===== src/rtl/lb_tile_ctrl_pkg.sv =====
`default_nettype none
// ============================================================================
// Module   : lb_tile_ctrl_pkg
// Brief    : Shared constants and state encoding for the tile line-buffer controller
// Revision : 1.0 - initial release
// ============================================================================
package lb_tile_ctrl_pkg;

  localparam int c_tile_n  = 8;
  localparam int c_tiles_x = 240;
  localparam int c_tiles_y = 135;
  localparam int c_idx_w   = 8;

  localparam int c_st_w = 2;
  typedef logic [c_st_w-1:0] state_t;

  localparam logic [1:0] c_st_idle  = 2'd0;
  localparam logic [1:0] c_st_fill  = 2'd1;
  localparam logic [1:0] c_st_drain = 2'd2;

  function automatic int cnt_width(input int n);
    return (n <= 2) ? 1 : $clog2(n);
  endfunction

endpackage
`default_nettype wire


===== src/rtl/lb_tile_pos_cnt.sv =====
`default_nettype none
// ============================================================================
// Module   : lb_tile_pos_cnt
// Brief    : Raster-order x/y tile position counter with first/last tile flags
// Revision : 1.0 - initial release
// ============================================================================
module lb_tile_pos_cnt
  import lb_tile_ctrl_pkg::*;
#(
  parameter int TILES_X = c_tiles_x,
  parameter int TILES_Y = c_tiles_y,
  parameter int IDX_W   = c_idx_w
) (
  input  logic             i_clk,
  input  logic             i_rst,
  input  logic             i_clear,
  input  logic             i_advance,
  output logic [IDX_W-1:0] o_x,
  output logic [IDX_W-1:0] o_y,
  output logic             o_first,
  output logic             o_last
);

  localparam logic [IDX_W-1:0] c_x_max = IDX_W'(TILES_X - 1);
  localparam logic [IDX_W-1:0] c_y_max = IDX_W'(TILES_Y - 1);
  localparam logic [IDX_W-1:0] c_one   = IDX_W'(1);

  logic [IDX_W-1:0] r_x;
  logic [IDX_W-1:0] r_y;

  always_ff @(posedge i_clk) begin
    if (i_rst || i_clear) begin
      r_x <= '0;
      r_y <= '0;
    end else if (i_advance) begin
      if (r_x == c_x_max) begin
        r_x <= '0;
        r_y <= (r_y == c_y_max) ? '0 : r_y + c_one;
      end else begin
        r_x <= r_x + c_one;
      end
    end
  end

  assign o_x     = r_x;
  assign o_y     = r_y;
  assign o_first = (r_x == '0) && (r_y == '0);
  assign o_last  = (r_x == c_x_max) && (r_y == c_y_max);

endmodule
`default_nettype wire


===== src/rtl/lb_tile_ctrl.sv =====
`default_nettype none
// ============================================================================
// Module   : lb_tile_ctrl
// Brief    : Fill/drain sequencer for an 8x8 transposing line buffer over a frame
// Revision : 1.0 - initial release
// ============================================================================
module lb_tile_ctrl
  import lb_tile_ctrl_pkg::*;
#(
  parameter int TILE_N  = c_tile_n,
  parameter int TILES_X = c_tiles_x,
  parameter int TILES_Y = c_tiles_y
) (
  input  logic               i_clk,
  input  logic               i_rst,
  input  logic               i_enable,
  input  logic               i_in_valid,
  output logic               o_in_ready,
  input  logic               i_out_ready,
  output logic               o_out_valid,
  output logic               o_lb_write,
  output logic               o_lb_read,
  output logic [c_idx_w-1:0] o_tile_x,
  output logic [c_idx_w-1:0] o_tile_y,
  output logic               o_first_tile,
  output logic               o_last_tile,
  output logic               o_frame_done,
  output logic               o_busy
);

  localparam int               CNT_W      = cnt_width(TILE_N);
  localparam logic [CNT_W-1:0] c_cnt_last = CNT_W'(TILE_N - 1);
  localparam logic [CNT_W-1:0] c_cnt_one  = CNT_W'(1);

  state_t           r_state;
  logic [CNT_W-1:0] r_wr_cnt;
  logic [CNT_W-1:0] r_rd_cnt;
  logic             r_frame_done;

  logic w_in_fill;
  logic w_in_drain;
  logic w_start;
  logic w_wr_last;
  logic w_rd_last;
  logic w_first;
  logic w_last;

  assign w_in_fill  = (r_state == c_st_fill);
  assign w_in_drain = (r_state == c_st_drain);
  assign w_start    = (r_state == c_st_idle) && i_enable;

  // Strobes are masked by reset so the line buffer never sees a stray beat
  // while both blocks are being reset together.
  assign o_in_ready  = w_in_fill & ~i_rst;
  assign o_lb_write  = o_in_ready & i_in_valid;
  assign o_out_valid = w_in_drain & i_out_ready & ~i_rst;
  assign o_lb_read   = o_out_valid;

  assign w_wr_last = o_lb_write && (r_wr_cnt == c_cnt_last);
  assign w_rd_last = o_lb_read && (r_rd_cnt == c_cnt_last);

  always_ff @(posedge i_clk) begin
    if (i_rst) begin
      r_state      <= c_st_idle;
      r_wr_cnt     <= '0;
      r_rd_cnt     <= '0;
      r_frame_done <= 1'b0;
    end else begin
      r_frame_done <= 1'b0;
      case (r_state)
        c_st_idle: begin
          if (i_enable) r_state <= c_st_fill;
        end
        c_st_fill: begin
          if (o_lb_write) begin
            if (w_wr_last) begin
              r_wr_cnt <= '0;
              r_state  <= c_st_drain;
            end else begin
              r_wr_cnt <= r_wr_cnt + c_cnt_one;
            end
          end
        end
        c_st_drain: begin
          if (o_lb_read) begin
            if (w_rd_last) begin
              r_rd_cnt <= '0;
              if (w_last) begin
                r_state      <= c_st_idle;
                r_frame_done <= 1'b1;
              end else begin
                r_state <= c_st_fill;
              end
            end else begin
              r_rd_cnt <= r_rd_cnt + c_cnt_one;
            end
          end
        end
        default: r_state <= c_st_idle;
      endcase
    end
  end

  lb_tile_pos_cnt #(
    .TILES_X (TILES_X),
    .TILES_Y (TILES_Y),
    .IDX_W   (c_idx_w)
  ) u_pos_cnt (
    .i_clk     (i_clk),
    .i_rst     (i_rst),
    .i_clear   (w_start),
    .i_advance (w_rd_last),
    .o_x       (o_tile_x),
    .o_y       (o_tile_y),
    .o_first   (w_first),
    .o_last    (w_last)
  );

  assign o_first_tile = w_first & w_in_drain;
  assign o_last_tile  = w_last & w_in_drain;
  assign o_frame_done = r_frame_done;
  assign o_busy       = (r_state != c_st_idle);

endmodule
`default_nettype wire


===== config.mk =====
export PLATFORM = asap7
export DESIGN_NAME = lb_tile_ctrl
export DESIGN_NICKNAME = d
export VERILOG_FILES = /design/src/rtl/lb_tile_ctrl_pkg.sv /design/src/rtl/lb_tile_pos_cnt.sv /design/src/rtl/lb_tile_ctrl.sv
export SDC_FILE = /design/constraint.sdc
export NUM_CORES = 1
export LEC_CHECK = 0
export BUFFER_PORTS_ARGS = -buffer_cell BUFx2_ASAP7_75t_R
export CAP_MARGIN = 20
export CELL_PAD_IN_SITES_DETAIL_PLACEMENT = 1
export CELL_PAD_IN_SITES_GLOBAL_PLACEMENT = 2
export CORE_MARGIN = 1
export CORE_UTILIZATION = 30
export CORNER = WC
export CTS_CLUSTER_DIAMETER = 25
export CTS_CLUSTER_SIZE = 16
export DETAILED_ROUTE_END_ITERATION = 12
export PLACE_DENSITY_LB_ADDON = 0.1
export RECOVER_POWER = 50
export REMOVE_ABC_BUFFERS = 1
export SLEW_MARGIN = 20
export SYNTH_ARGS = -nofsm -noshare
export SYNTH_HDL_FRONTEND = slang
export SYNTH_SLANG_ARGS = --single-unit

===== constraint.sdc =====
# times in ps, capacitances in fF
create_clock -name i_clk -period 570 [get_ports i_clk]
set_input_delay 85.5 -clock i_clk [delete_from_list [all_inputs] [get_ports i_clk]]
set_output_delay 85.5 -clock i_clk [all_outputs]
set_load 0.5 [all_outputs]

## Yosys cells after proc, flatten, opt, wreduce, memory -nomap -nowiden

Index checks and enable logic that the tools add are counted.
W data, S select, Z words.

- Flip-flop bits (word level): 25
- Input bits: 5
- Output and inout port bits: 24
- Logic and storage cells: 58

- Add/sub/neg operators: 4
- Equal/unequal tests: 11
- Mux-type cells: 12
- Bitwise operators: 10
- Reduce and logical (&&, ||, !) cells: 15

Operators by type and width:

| cell | number |
|---|---|
| $add A8 B1 Y8 const B | 2 |
| $eq A8 B8 Y1 const B | 2 |
| $logic_not A8 Y1 | 2 |
| $mux W8 | 2 |
| $mux W2 | 5 |
| $add A3 B1 Y3 const B | 2 |
| $and A1 B1 Y1 | 6 |
| $eq A3 B3 Y1 const B | 2 |
| $mux W3 | 2 |
| $ne A2 B2 Y1 const B | 3 |
| $pmux W2 S3 | 1 |
| $reduce_and A2 Y1 | 3 |
| $logic_and A1 B1 Y1 | 5 |
| $reduce_and A5 Y1 | 1 |
| $ne A2 B1 Y1 const B | 2 |
| $not A1 Y1 | 4 |
| $reduce_or A4 Y1 | 1 |
| $eq A2 B1 Y1 const B | 1 |
| $eq A2 B2 Y1 const B | 1 |
| $logic_not A2 Y1 | 1 |
| $mux W1 | 2 |
| $reduce_bool A2 Y1 | 1 |
| $logic_or A1 B1 Y1 | 1 |

## Logic depth before layout (Yosys ltp)

Gate-level depths: netlist of run 1.

- Word-level depth: 7
- Mapped depth: 7
- Gate-level depth less buffers: 5

## Hierarchy

From an unflattened synthesis of run 1, not the netlist that was laid out.

- Cell total of the unflattened synthesis: 162
- Area total of the unflattened synthesis: 20.427 µm²

Modules (own cells, without submodules):

| module | times used | cells each | area each (µm²) | seq. area each (µm²) |
|---|---|---|---|---|
| lb_tile_pos_cnt | 1 | 111 | 13.749 | 4.666 |
| lb_tile_ctrl | 1 | 51 | 6.678 | 2.624 |

## Worst setup path before layout of run 1

Ideal clock, no wire load.

- Kind: reg2reg
- Start point: reg u_pos_cnt.r_x[1], in the netlist u_pos_cnt.o_x[1]
- End point: reg u_pos_cnt.r_y[4], in the netlist u_pos_cnt.o_y[4]
- Library setup time: 26.8 ps
- Arrival time: 445.2 ps
- Required time: 543.2 ps
- Slack: 97.9 ps
- Stages on the path, launching flop included: 7
- Path buffers: 1
- Clock period less this slack: 472.1 ps
- Cells stage by stage: DFFHQNx1 -> OR4x1 -> OR5x1 -> OR5x1 -> OAI21x1 -> OA211x2 -> BUFx6f

- Longest elaborated chain between the ends: 2

Ends and longest elaborated chain:

| element | RTL line | RTL |
|---|---|---|
| start: declaration | lb_tile_pos_cnt.sv:28 | `logic [IDX_W-1:0] r_x;` |
| start signal: assignment | lb_tile_pos_cnt.sv:40 | `r_x <= r_x + c_one;` |
| $eq A8 B8 Y1 | lb_tile_pos_cnt.sv:36 | `if (r_x == c_x_max) begin` |
| $reduce_and A2 Y1 (no source line) | n/a |  |
| end signal: assignment | lb_tile_pos_cnt.sv:38 | `r_y <= (r_y == c_y_max) ? '0 : r_y + c_one;` |
| end: declaration | lb_tile_pos_cnt.sv:29 | `logic [IDX_W-1:0] r_y;` |

No other way between the ends.
A chain may end at the register's enable or synchronous reset.

## Worst setup path after layout of run 1

- Start point: reg u_pos_cnt.r_x[2], in the netlist u_pos_cnt.o_x[2]
- End point: out o_last_tile

- Longest elaborated chain between the ends: 3

Ends and longest elaborated chain:

| element | RTL line | RTL |
|---|---|---|
| $eq A8 B8 Y1 | lb_tile_pos_cnt.sv:48 | `assign o_last = (r_x == c_x_max) && (r_y == c_y_max);` |
| $logic_and A1 B1 Y1 | lb_tile_pos_cnt.sv:48 |  |
| $and A1 B1 Y1 | lb_tile_ctrl.sv:120 | `assign o_last_tile = w_last & w_in_drain;` |
| end: declaration | lb_tile_ctrl.sv:26 | `output logic o_last_tile,` |

No other way between the ends.

==> impl_metrics.csv, run 1 <==
group,metric,value,unit
outcome,status,"completed",
floorplan,core_area,61.7,um^2
floorplan,ios,29,
grt,grt_pass1_wl,633,um
timing,rsz0062_at_grt,"false",
power,pwr_density_cell,2790,nW/um^2
finish,final_cell_mix,"BUFx2 (42), INVx1 (27), DFFHQNx1 (25)",
floorplan,rows,29,
timing,period_minus_slack,547,ps
setup_path,start_kind,"flip-flop",
finish,drive_gt1_share,36.8,%
setup_path,cp_common_cell,"OR4x1",
route,drt-initial-drc-count,30,
synth,syn_area,18.8,um^2
cts,h-tree-depth,1,
synth,yosysSeqAreaShare,38.8,%
synth,syn_area_per_cell,0.124,um^2
cts,cts_hold_buffers,0,
synth,synth_top_area_share,38.8,%
timing,slew_headroom,54.9,%
route,routed_wl,392,um
synth,syn_inst,152,
synth,yosys_warnings,1,
route,viasPerCell,5.81,
setup_path,worstPathArrival,462,ps
finish,num_antenna_cells,0,
route,antenna_left,0,
place,dp_cells,227,
cts,cts_tree,"built",
setup_path,endpoint_kind,"primary output",
route,wire_per_inst,1.63,um
timing,setup_tns,0,ps
route,drt_pre_antenna_iters,3,
place,hpwl,295,um
cts,postCtsSetupBuffers,0,
setup_path,cp_max_fo,5,
grt,gr-usage-all-layers,4.93,%
timing,worstMarginPinSlew,144,ps
synth,ys_types,29,
route,num_vias,1394,
cts,clock-sinks,25,
setup_path,required,485,ps
place,port_buffers,28,
timing,hold_viol_final,0,
synth,ys_seq_elements,25,
job,drv_cap,0,
grt,overflow,0,
cts,max-clock-path-buffers,2,
finish,final_common_cell,"BUFx2",
cts,cts_root_buffer,"BUFx2",
grt,grt_max_degree,16,
setup_path,startpoint,"u_pos_cnt.o_x[2]",
power,power_leakage,0.312,uW
cts,cts_buffers,3,
cts,clkLatencyLatePin,75,ps
timing,max_freq,1.83,GHz
setup_path,critPathKind,"flip-flop to primary output",
setup_path,cp_top_family,"simple AND/OR/NAND/NOR gates",
grt,grt_pass1_vias,1381,
synth,synth_largest_area_cell,"DFFHQNx1",
place,place.gp.congestion,0.549,
setup_path,path_buf_inv,2,
route,drc,0,
finish,fillers,389,
floorplan,dieHeight,9.92,um
hold_path,hp-class,"primary input to flip-flop",
floorplan,die_width,9.92,um
finish,finish.net_count,188,
cts,post_cts_resized,0,
floorplan,start_util,30.5,%
finish,syn_to_final_growth,19.3,%
hold_path,hold_start,"i_rst",
finish,finalNonFillerCells,240,
setup_path,crit_chain,"OR4x1, OR5x1, OR4x1, INVx1, BUFx2",
setup_path,critical_path.slowest_cell,"DFFHQNx1",
timing,slew_violations,0,
setup_path,max_stage_delay,112,ps
cts,clk_pin_slew,68,ps
synth,synth_area_leaders,"DFFHQNx1 (39%), AND3x1 (6.0%), INVx1 (6.0%)",
timing,layout_worst_path_cycle_share,96.0,%
setup_path,r2r-start,"r_state[0]",
power,peakVddDrop,0.634,mV
floorplan,die_area,98.3,um^2
timing,finalSetupViolCount,0,
timing,final.setup_skew,7.45,ps
[cells in the mapped netlist]
library cell / count
BUFx3: 1
DFFHQNx1: 25
BUFx2: 8
AND3x2: 2
AO21x1: 4
OR5x1: 6
AND3x1: 13
AND4x1: 4
AND2x2: 6
OR3x1: 6
OR2x2: 4
INVx2: 1
NOR2x1: 2
OR4x1: 8
XNOR2x1: 2
OAI21x1: 8
OA211x2: 3
NOR3x1: 1
BUFx6f: 3
XNOR2x2: 3
OR3x2: 1
XOR2x2: 2
AOI21x1: 2
OA21x2: 3
AND4x2: 1
AO32x1: 1
INVx1: 26
AND5x1: 1
NAND2x1: 5
[path summary, 6_finish.rpt]
kind,end,slack (ps),depth (start not counted)
min reg2reg,r_rd_cnt[1],96,2
max reg2reg,u_pos_cnt.o_y[0],76,5
max,o_last_tile,23,5
min,r_state[1],24,2
[flip-flops by register name (all words and copies together), names as in the netlist]
signal,count
r_rd_cnt,3
r_state,2
o_frame_done,1
r_wr_cnt,3
u_pos_cnt.o_x,8
u_pos_cnt.o_y,8
[report_power, final]
| group | internal (uW) | switching [uW] | total (uW) |
|---|---|---|---|
| Sequential | 40.8 | 0.220 | 41.1 |
| Combinational | 1.45 | 1.72 | 3.42 |
| Clock | 5.59 | 12.4 | 18.0 |
| Total | 47.9 | 14.4 | 62.5 |
[stage by stage]
step / util (%) / instance area (um^2) / total power (uW) / setup WS (ps) / hold WS (ps)
floorplan: - / 17.7 / 45.0 / 114 / 76.8
global placement: 34.8 / 21.5 / 46.3 / 90.1 / 96.9
detailed placement: 34.8 / 21.5 / 46.3 / 81.9 / 97.6
CTS: 35.3 / 21.8 / 63.2 / 6.37 / 22.3
global route: 36.3 / 22.4 / 64.5 / 5.34 / 21.8
finish: 36.3 / 22.4 / 62.5 / 23.0 / 23.7
[cells by family after synthesis]
| family | after synthesis | synth area share, % |
|---|---|---|
| and+or+nand+nor | 60 | 30.7 |
| buffers and inverters | 39 | 12.2 |
| DFF | 25 | 38.8 |
| AOI/OAI and AO/OA | 21 | 12.2 |
| xor gates and xnor gates | 7 | 6.12 |
[area by class of cell]
cell class	count	area, um^2	share of cell area, %
Clock buffer	4	0.292	1.30
Inverter	27	1.18	5.26
Sequential cell	25	7.29	32.5
Tap cell	58	1.69	7.54
Timing Repair Buffer	38	2.77	12.3
Multi-Input combinational cell	88	9.21	41.1
[metal layers]
layer | wire length, um | track usage [%] | part of all wire (%)
M6 | 0 | 0 | 0
M4 | 30 | 2.11 | 7.7
M3 | 183 | 9.83 | 47
M5 | 11 | 1.68 | 2.8
M2 | 168 | 10.4 | 43
M7 | 0 | 0 | 0
Power figures use the tool's default switching activity.
==> inputs of run 2 (changes only) <==
Settings changed: CORE_ASPECT_RATIO set to 0.75.
==> run 2 against run 1 <==
Effect of this change: first-iteration DRC count down 37%; worst hold slack got worse by 2.0 ps; clock skew up 1.5 ps; critical endpoint unchanged; largest cell class unchanged.
==> impl_metrics.csv, run 2 (same netlist as run 1, synthesis figures left out) <==
group,metric,value,unit
place,port_buffers,28,
grt,overflow,0,
setup_path,start_kind,"flip-flop",
floorplan,start_util,30.7,%
finish,final_common_cell,"BUFx2",
power,power_leakage,0.302,uW
timing,slew_headroom,56.8,%
setup_path,critPathKind,"flip-flop to primary output",
floorplan,dieHeight,8.86,um
setup_path,endpoint_kind,"primary output",
setup_path,cp_max_fo,6,
hold_path,hold_depth,2,
timing,hold_viol_final,0,
hold_path,hp-class,"primary input to flip-flop",
route,antenna_left,0,
floorplan,ios,29,
cts,postCtsSetupBuffers,0,
job,drv_cap,0,
timing,slew_violations,0,
setup_path,worstPathArrival,467,ps
timing,period_minus_slack,553,ps
grt,gr-usage-all-layers,4.95,%
timing,rsz0062_at_grt,"false",
cts,max-clock-path-buffers,2,
timing,finalSetupViolCount,0,
grt,grt_pass1_wl,629,um
timing,final.setup_skew,8.97,ps
route,num_vias,1339,
cts,cts_hold_buffers,0,
place,hpwl,300,um
cts,post_cts_resized,0,
route,drt_pre_antenna_iters,2,
setup_path,required,485,ps
finish,fillers,377,
route,drc,0,
finish,drive_gt1_share,33.5,%
outcome,status,"completed",
floorplan,rows,25,
floorplan,die_width,11.1,um
floorplan,die_area,98.7,um^2
power,pwr_density_cell,3090,nW/um^2
route,viasPerCell,6.00,
timing,setup_tns,0,ps
route,drt-initial-drc-count,19,
cts,clock-sinks,25,
cts,clkLatencyLatePin,75,ps
setup_path,worstRegToRegCells,5,
finish,final_cell_mix,"BUFx2 (32), INVx1 (27), DFFHQNx1 (25)",
cts,clk_pin_slew,70,ps
finish,syn_to_final_growth,15.3,%
cts,cts_root_buffer,"BUFx2",
timing,max_freq,1.81,GHz
route,routed_wl,384,um
grt,grt_max_degree,16,
timing,layout_setup_ws,17.4,ps
cts,h-tree-depth,1,
floorplan,core_area,61.2,um^2
power,peakVddDrop,0.869,mV
cts,cts_tree,"built",
place,place_ws,87.3,ps
finish,finish.net_count,179,
timing,worstMarginPinSlew,138,ps
route,wire_per_inst,1.72,um
grt,grt_pass1_vias,1355,
place,place.gp.congestion,0.506,
finish,num_antenna_cells,0,
timing,layout_worst_path_cycle_share,97.0,%
cts,cts_buffers,3,
[run 2: cell count changes in the layout (fill, tap and decap cells not counted)]
cell / before / now
BUFx2: 42 / 32
BUFx10: 0 / 1
[run 2: cell type report]
cell class / instances / area [um^2] / share of cell area [%]
Clock buffer: 4 / 0.423 / 1.95
Inverter: 27 / 1.18 / 5.45
Multi-Input combinational cell: 88 / 9.21 / 42.5
Sequential cell: 25 / 7.29 / 33.6
Tap cell: 50 / 1.46 / 6.72
Timing Repair Buffer: 29 / 2.11 / 9.75
[run 2: per-stage QoR]
stage	power (uW)	utilization (%)	area, um^2	hold WS (ps)	cells
global placement	46.3	34.7	21.3	96.9	219
CTS	68.3	35.4	21.7	17.6	223
global route	69.1	35.4	21.7	16.4	223
detailed placement	46.3	34.7	21.3	98.1	219
finish	67.0	35.4	21.7	21.8	223
floorplan	45.0	-	17.7	76.8	140
[run 2: report_power, final]
part           switching [uW]  internal [uW]
combinational            1.77           1.45
clock                    12.4           10.1
sequential              0.214           40.8
[run 2: critical path: stages, from the launching register on]
cell	delay, ps
DFFHQNx1	117
OR4x1	74
OR5x1	97
OR4x1	65
INVx1	15
BUFx2	26
[run 2: final timing paths]
check,from,end,slack [ps]
worst min register to register,r_rd_cnt[1],r_rd_cnt[1],96
worst min-delay path,i_rst,r_state[1],22
worst max-delay path,u_pos_cnt.o_x[1],o_last_tile,17
worst max register to register,u_pos_cnt.o_x[1],u_pos_cnt.o_y[0],79
[run 2: routing by layer]
layer / track usage (%) / wire length [um]
M7: 0 / 0
M6: 0 / 0
M5: 1.70 / 18
M4: 2.25 / 27
M3: 8.82 / 164
M2: 11.4 / 174
==> inputs of run 3 (changes only) <==
==> constraint.sdc (replaced) <==
# times in ps, capacitances in fF
create_clock -name i_clk -period 570 [get_ports i_clk]
set_input_delay 114 -clock i_clk [delete_from_list [all_inputs] [get_ports i_clk]]
set_output_delay 114 -clock i_clk [all_outputs]
set_load 0.5 [all_outputs]
==> run 3 against run 2 <==
Effect of this change: sequential share of layout area is 0.25 points lower; global-route usage about the same; non-clock buffer count rose by 4; count of clock-buffer cells in the layout unchanged.
==> impl_metrics.csv, run 3 (same netlist as run 1, synthesis figures left out) <==
group,metric,value,unit
outcome,status,"completed",
floorplan,rows,25,
cts,clk_pin_slew,66,ps
setup_path,r2r_end,"u_pos_cnt.o_y[0]",
route,antenna_left,0,
setup_path,endpoint_kind,"primary output",
grt,grt_pass1_vias,1332,
timing,slew_violations,0,
setup_path,required,456,ps
cts,cts_root_buffer,"BUFx2",
timing,hold_viol_final,0,
route,drc,0,
timing,layout_setup_ws,21.0,ps
cts,clkLatencyLatePin,74,ps
power,pwr_density_cell,2850,nW/um^2
route,viasPerCell,5.98,
power,peakVddDrop,0.857,mV
floorplan,die_area,98.7,um^2
setup_path,cp_common_cell,"OR4x1",
floorplan,ios,29,
setup_path,cp_top_family,"simple AND/OR/NAND/NOR gates",
power,power_leakage,0.305,uW
setup_path,r2r-start,"r_state[0]",
setup_path,worstRegToRegCells,5,
finish,syn_to_final_growth,16.1,%
cts,cts_buffers,3,
setup_path,startpoint,"u_pos_cnt.o_x[3]",
setup_path,crit_chain,"OR4x1, OR5x1, OR4x1, INVx1, BUFx2",
timing,rsz0062_at_grt,"false",
job,drv_cap,0,
setup_path,critical_path.slowest_cell,"DFFHQNx1",
finish,finalNonFillerCells,227,
grt,gr-usage-all-layers,4.94,%
timing,period_minus_slack,549,ps
place,port_buffers,28,
setup_path,critPathKind,"flip-flop to primary output",
timing,final.setup_skew,7.67,ps
floorplan,die_width,11.1,um
route,wire_per_inst,1.70,um
floorplan,core_area,61.2,um^2
grt,grt_pass1_wl,622,um
setup_path,start_kind,"flip-flop",
timing,layout_worst_path_cycle_share,96.3,%
place,hpwl,294,um
place,place.gp.congestion,0.515,
hold_path,hold_depth,2,
timing,worstMarginPinSlew,144,ps
setup_path,path_buf_inv,2,
setup_path,crit_end,"o_last_tile",
setup_path,cp_num_cells,5,
floorplan,dieHeight,8.86,um
cts,post_cts_resized,0,
timing,setup_tns,0,ps
finish,final_common_cell,"BUFx2",
route,wl_m3,169,um
timing,max_freq,1.82,GHz
cts,h-tree-depth,1,
finish,drive_gt1_share,35.0,%
floorplan,start_util,30.7,%
place,place_ws,75.1,ps
cts,clock-sinks,25,
hold_path,hp-class,"primary input to flip-flop",
timing,finalSetupViolCount,0,
route,num_vias,1357,
finish,finish.net_count,183,
finish,num_antenna_cells,0,
setup_path,max_stage_delay,95,ps
setup_path,worstPathArrival,435,ps
grt,overflow,0,
cts,cts_tree,"built",
timing,slew_headroom,55.0,%
route,drt_pre_antenna_iters,2,
finish,final_cell_mix,"BUFx2 (37), INVx1 (27), DFFHQNx1 (25)",
route,wl_m4,24,um
setup_path,cp_max_fo,5,
route,top_layer_used,"M5",
grt,grt_max_degree,16,
route,wirelength_m2,179,um
setup_path,reg2reg_slack,80,ps
place,dp_cells,219,
route,drt-initial-drc-count,13,
route,routed_wl,386,um
cts,cts_hold_buffers,0,
cts,max-clock-path-buffers,2,
==> run 3: per-stage QoR <==
step / utilization (%) / hold slack [ps] / power (uW) / cell area (um^2)
floorplan: - / 93.7 / 45.0 / 17.7
global placement: 34.7 / 96.5 / 46.3 / 21.3
detailed placement: 34.7 / 96.9 / 46.3 / 21.3
CTS: 35.7 / 52.0 / 63.0 / 21.9
global route: 35.7 / 49.5 / 64.0 / 21.8
finish: 35.7 / 53.3 / 62.2 / 21.8
==> run 3: how the worst min path moves through the flow <==
stage / startpoint / endpoint / slack [ps]
2_1_floorplan: r_rd_cnt[1] / r_rd_cnt[1] / 94
3_3_place_gp: r_rd_cnt[1] / r_rd_cnt[1] / 97
3_5_place_dp: r_rd_cnt[1] / r_rd_cnt[1] / 97
4_1_cts: i_rst / r_state[1] / 52
5_1_grt: i_rst / r_state[1] / 49
6_report: i_rst / r_state[1] / 53
==> run 3: final cells by class <==
type / count / area (um^2)
fillers: 403 / 39.4
flip-flops and latches: 25 / 7.29
well taps: 50 / 1.46
multi-input cells: 88 / 9.21
clock buffers: 4 / 0.292
repair buffers: 33 / 2.41
inverters: 27 / 1.18
==> run 3: where the power goes <==
part           internal [uW]  switching (uW)  total (uW)
logic                   1.45            1.74        3.43
registers               40.8           0.245        41.1
clock network           5.59            12.0        17.6
==> run 3: per-layer routing <==
metal	global-route usage (%)	vias up
M1	-	559
M2	11.8	723
M3	8.88	56
M4	2.00	19
M5	1.39	0
M6	0	0
M7	0	-
==> run 3: repair_timing <==
item | 4_1_cts | 5_1_grt
gates cloned | 0 | 0
pin swaps | 0 | 1
setup endpoints to repair | 1 | 1
setup buffers | 4 | 0
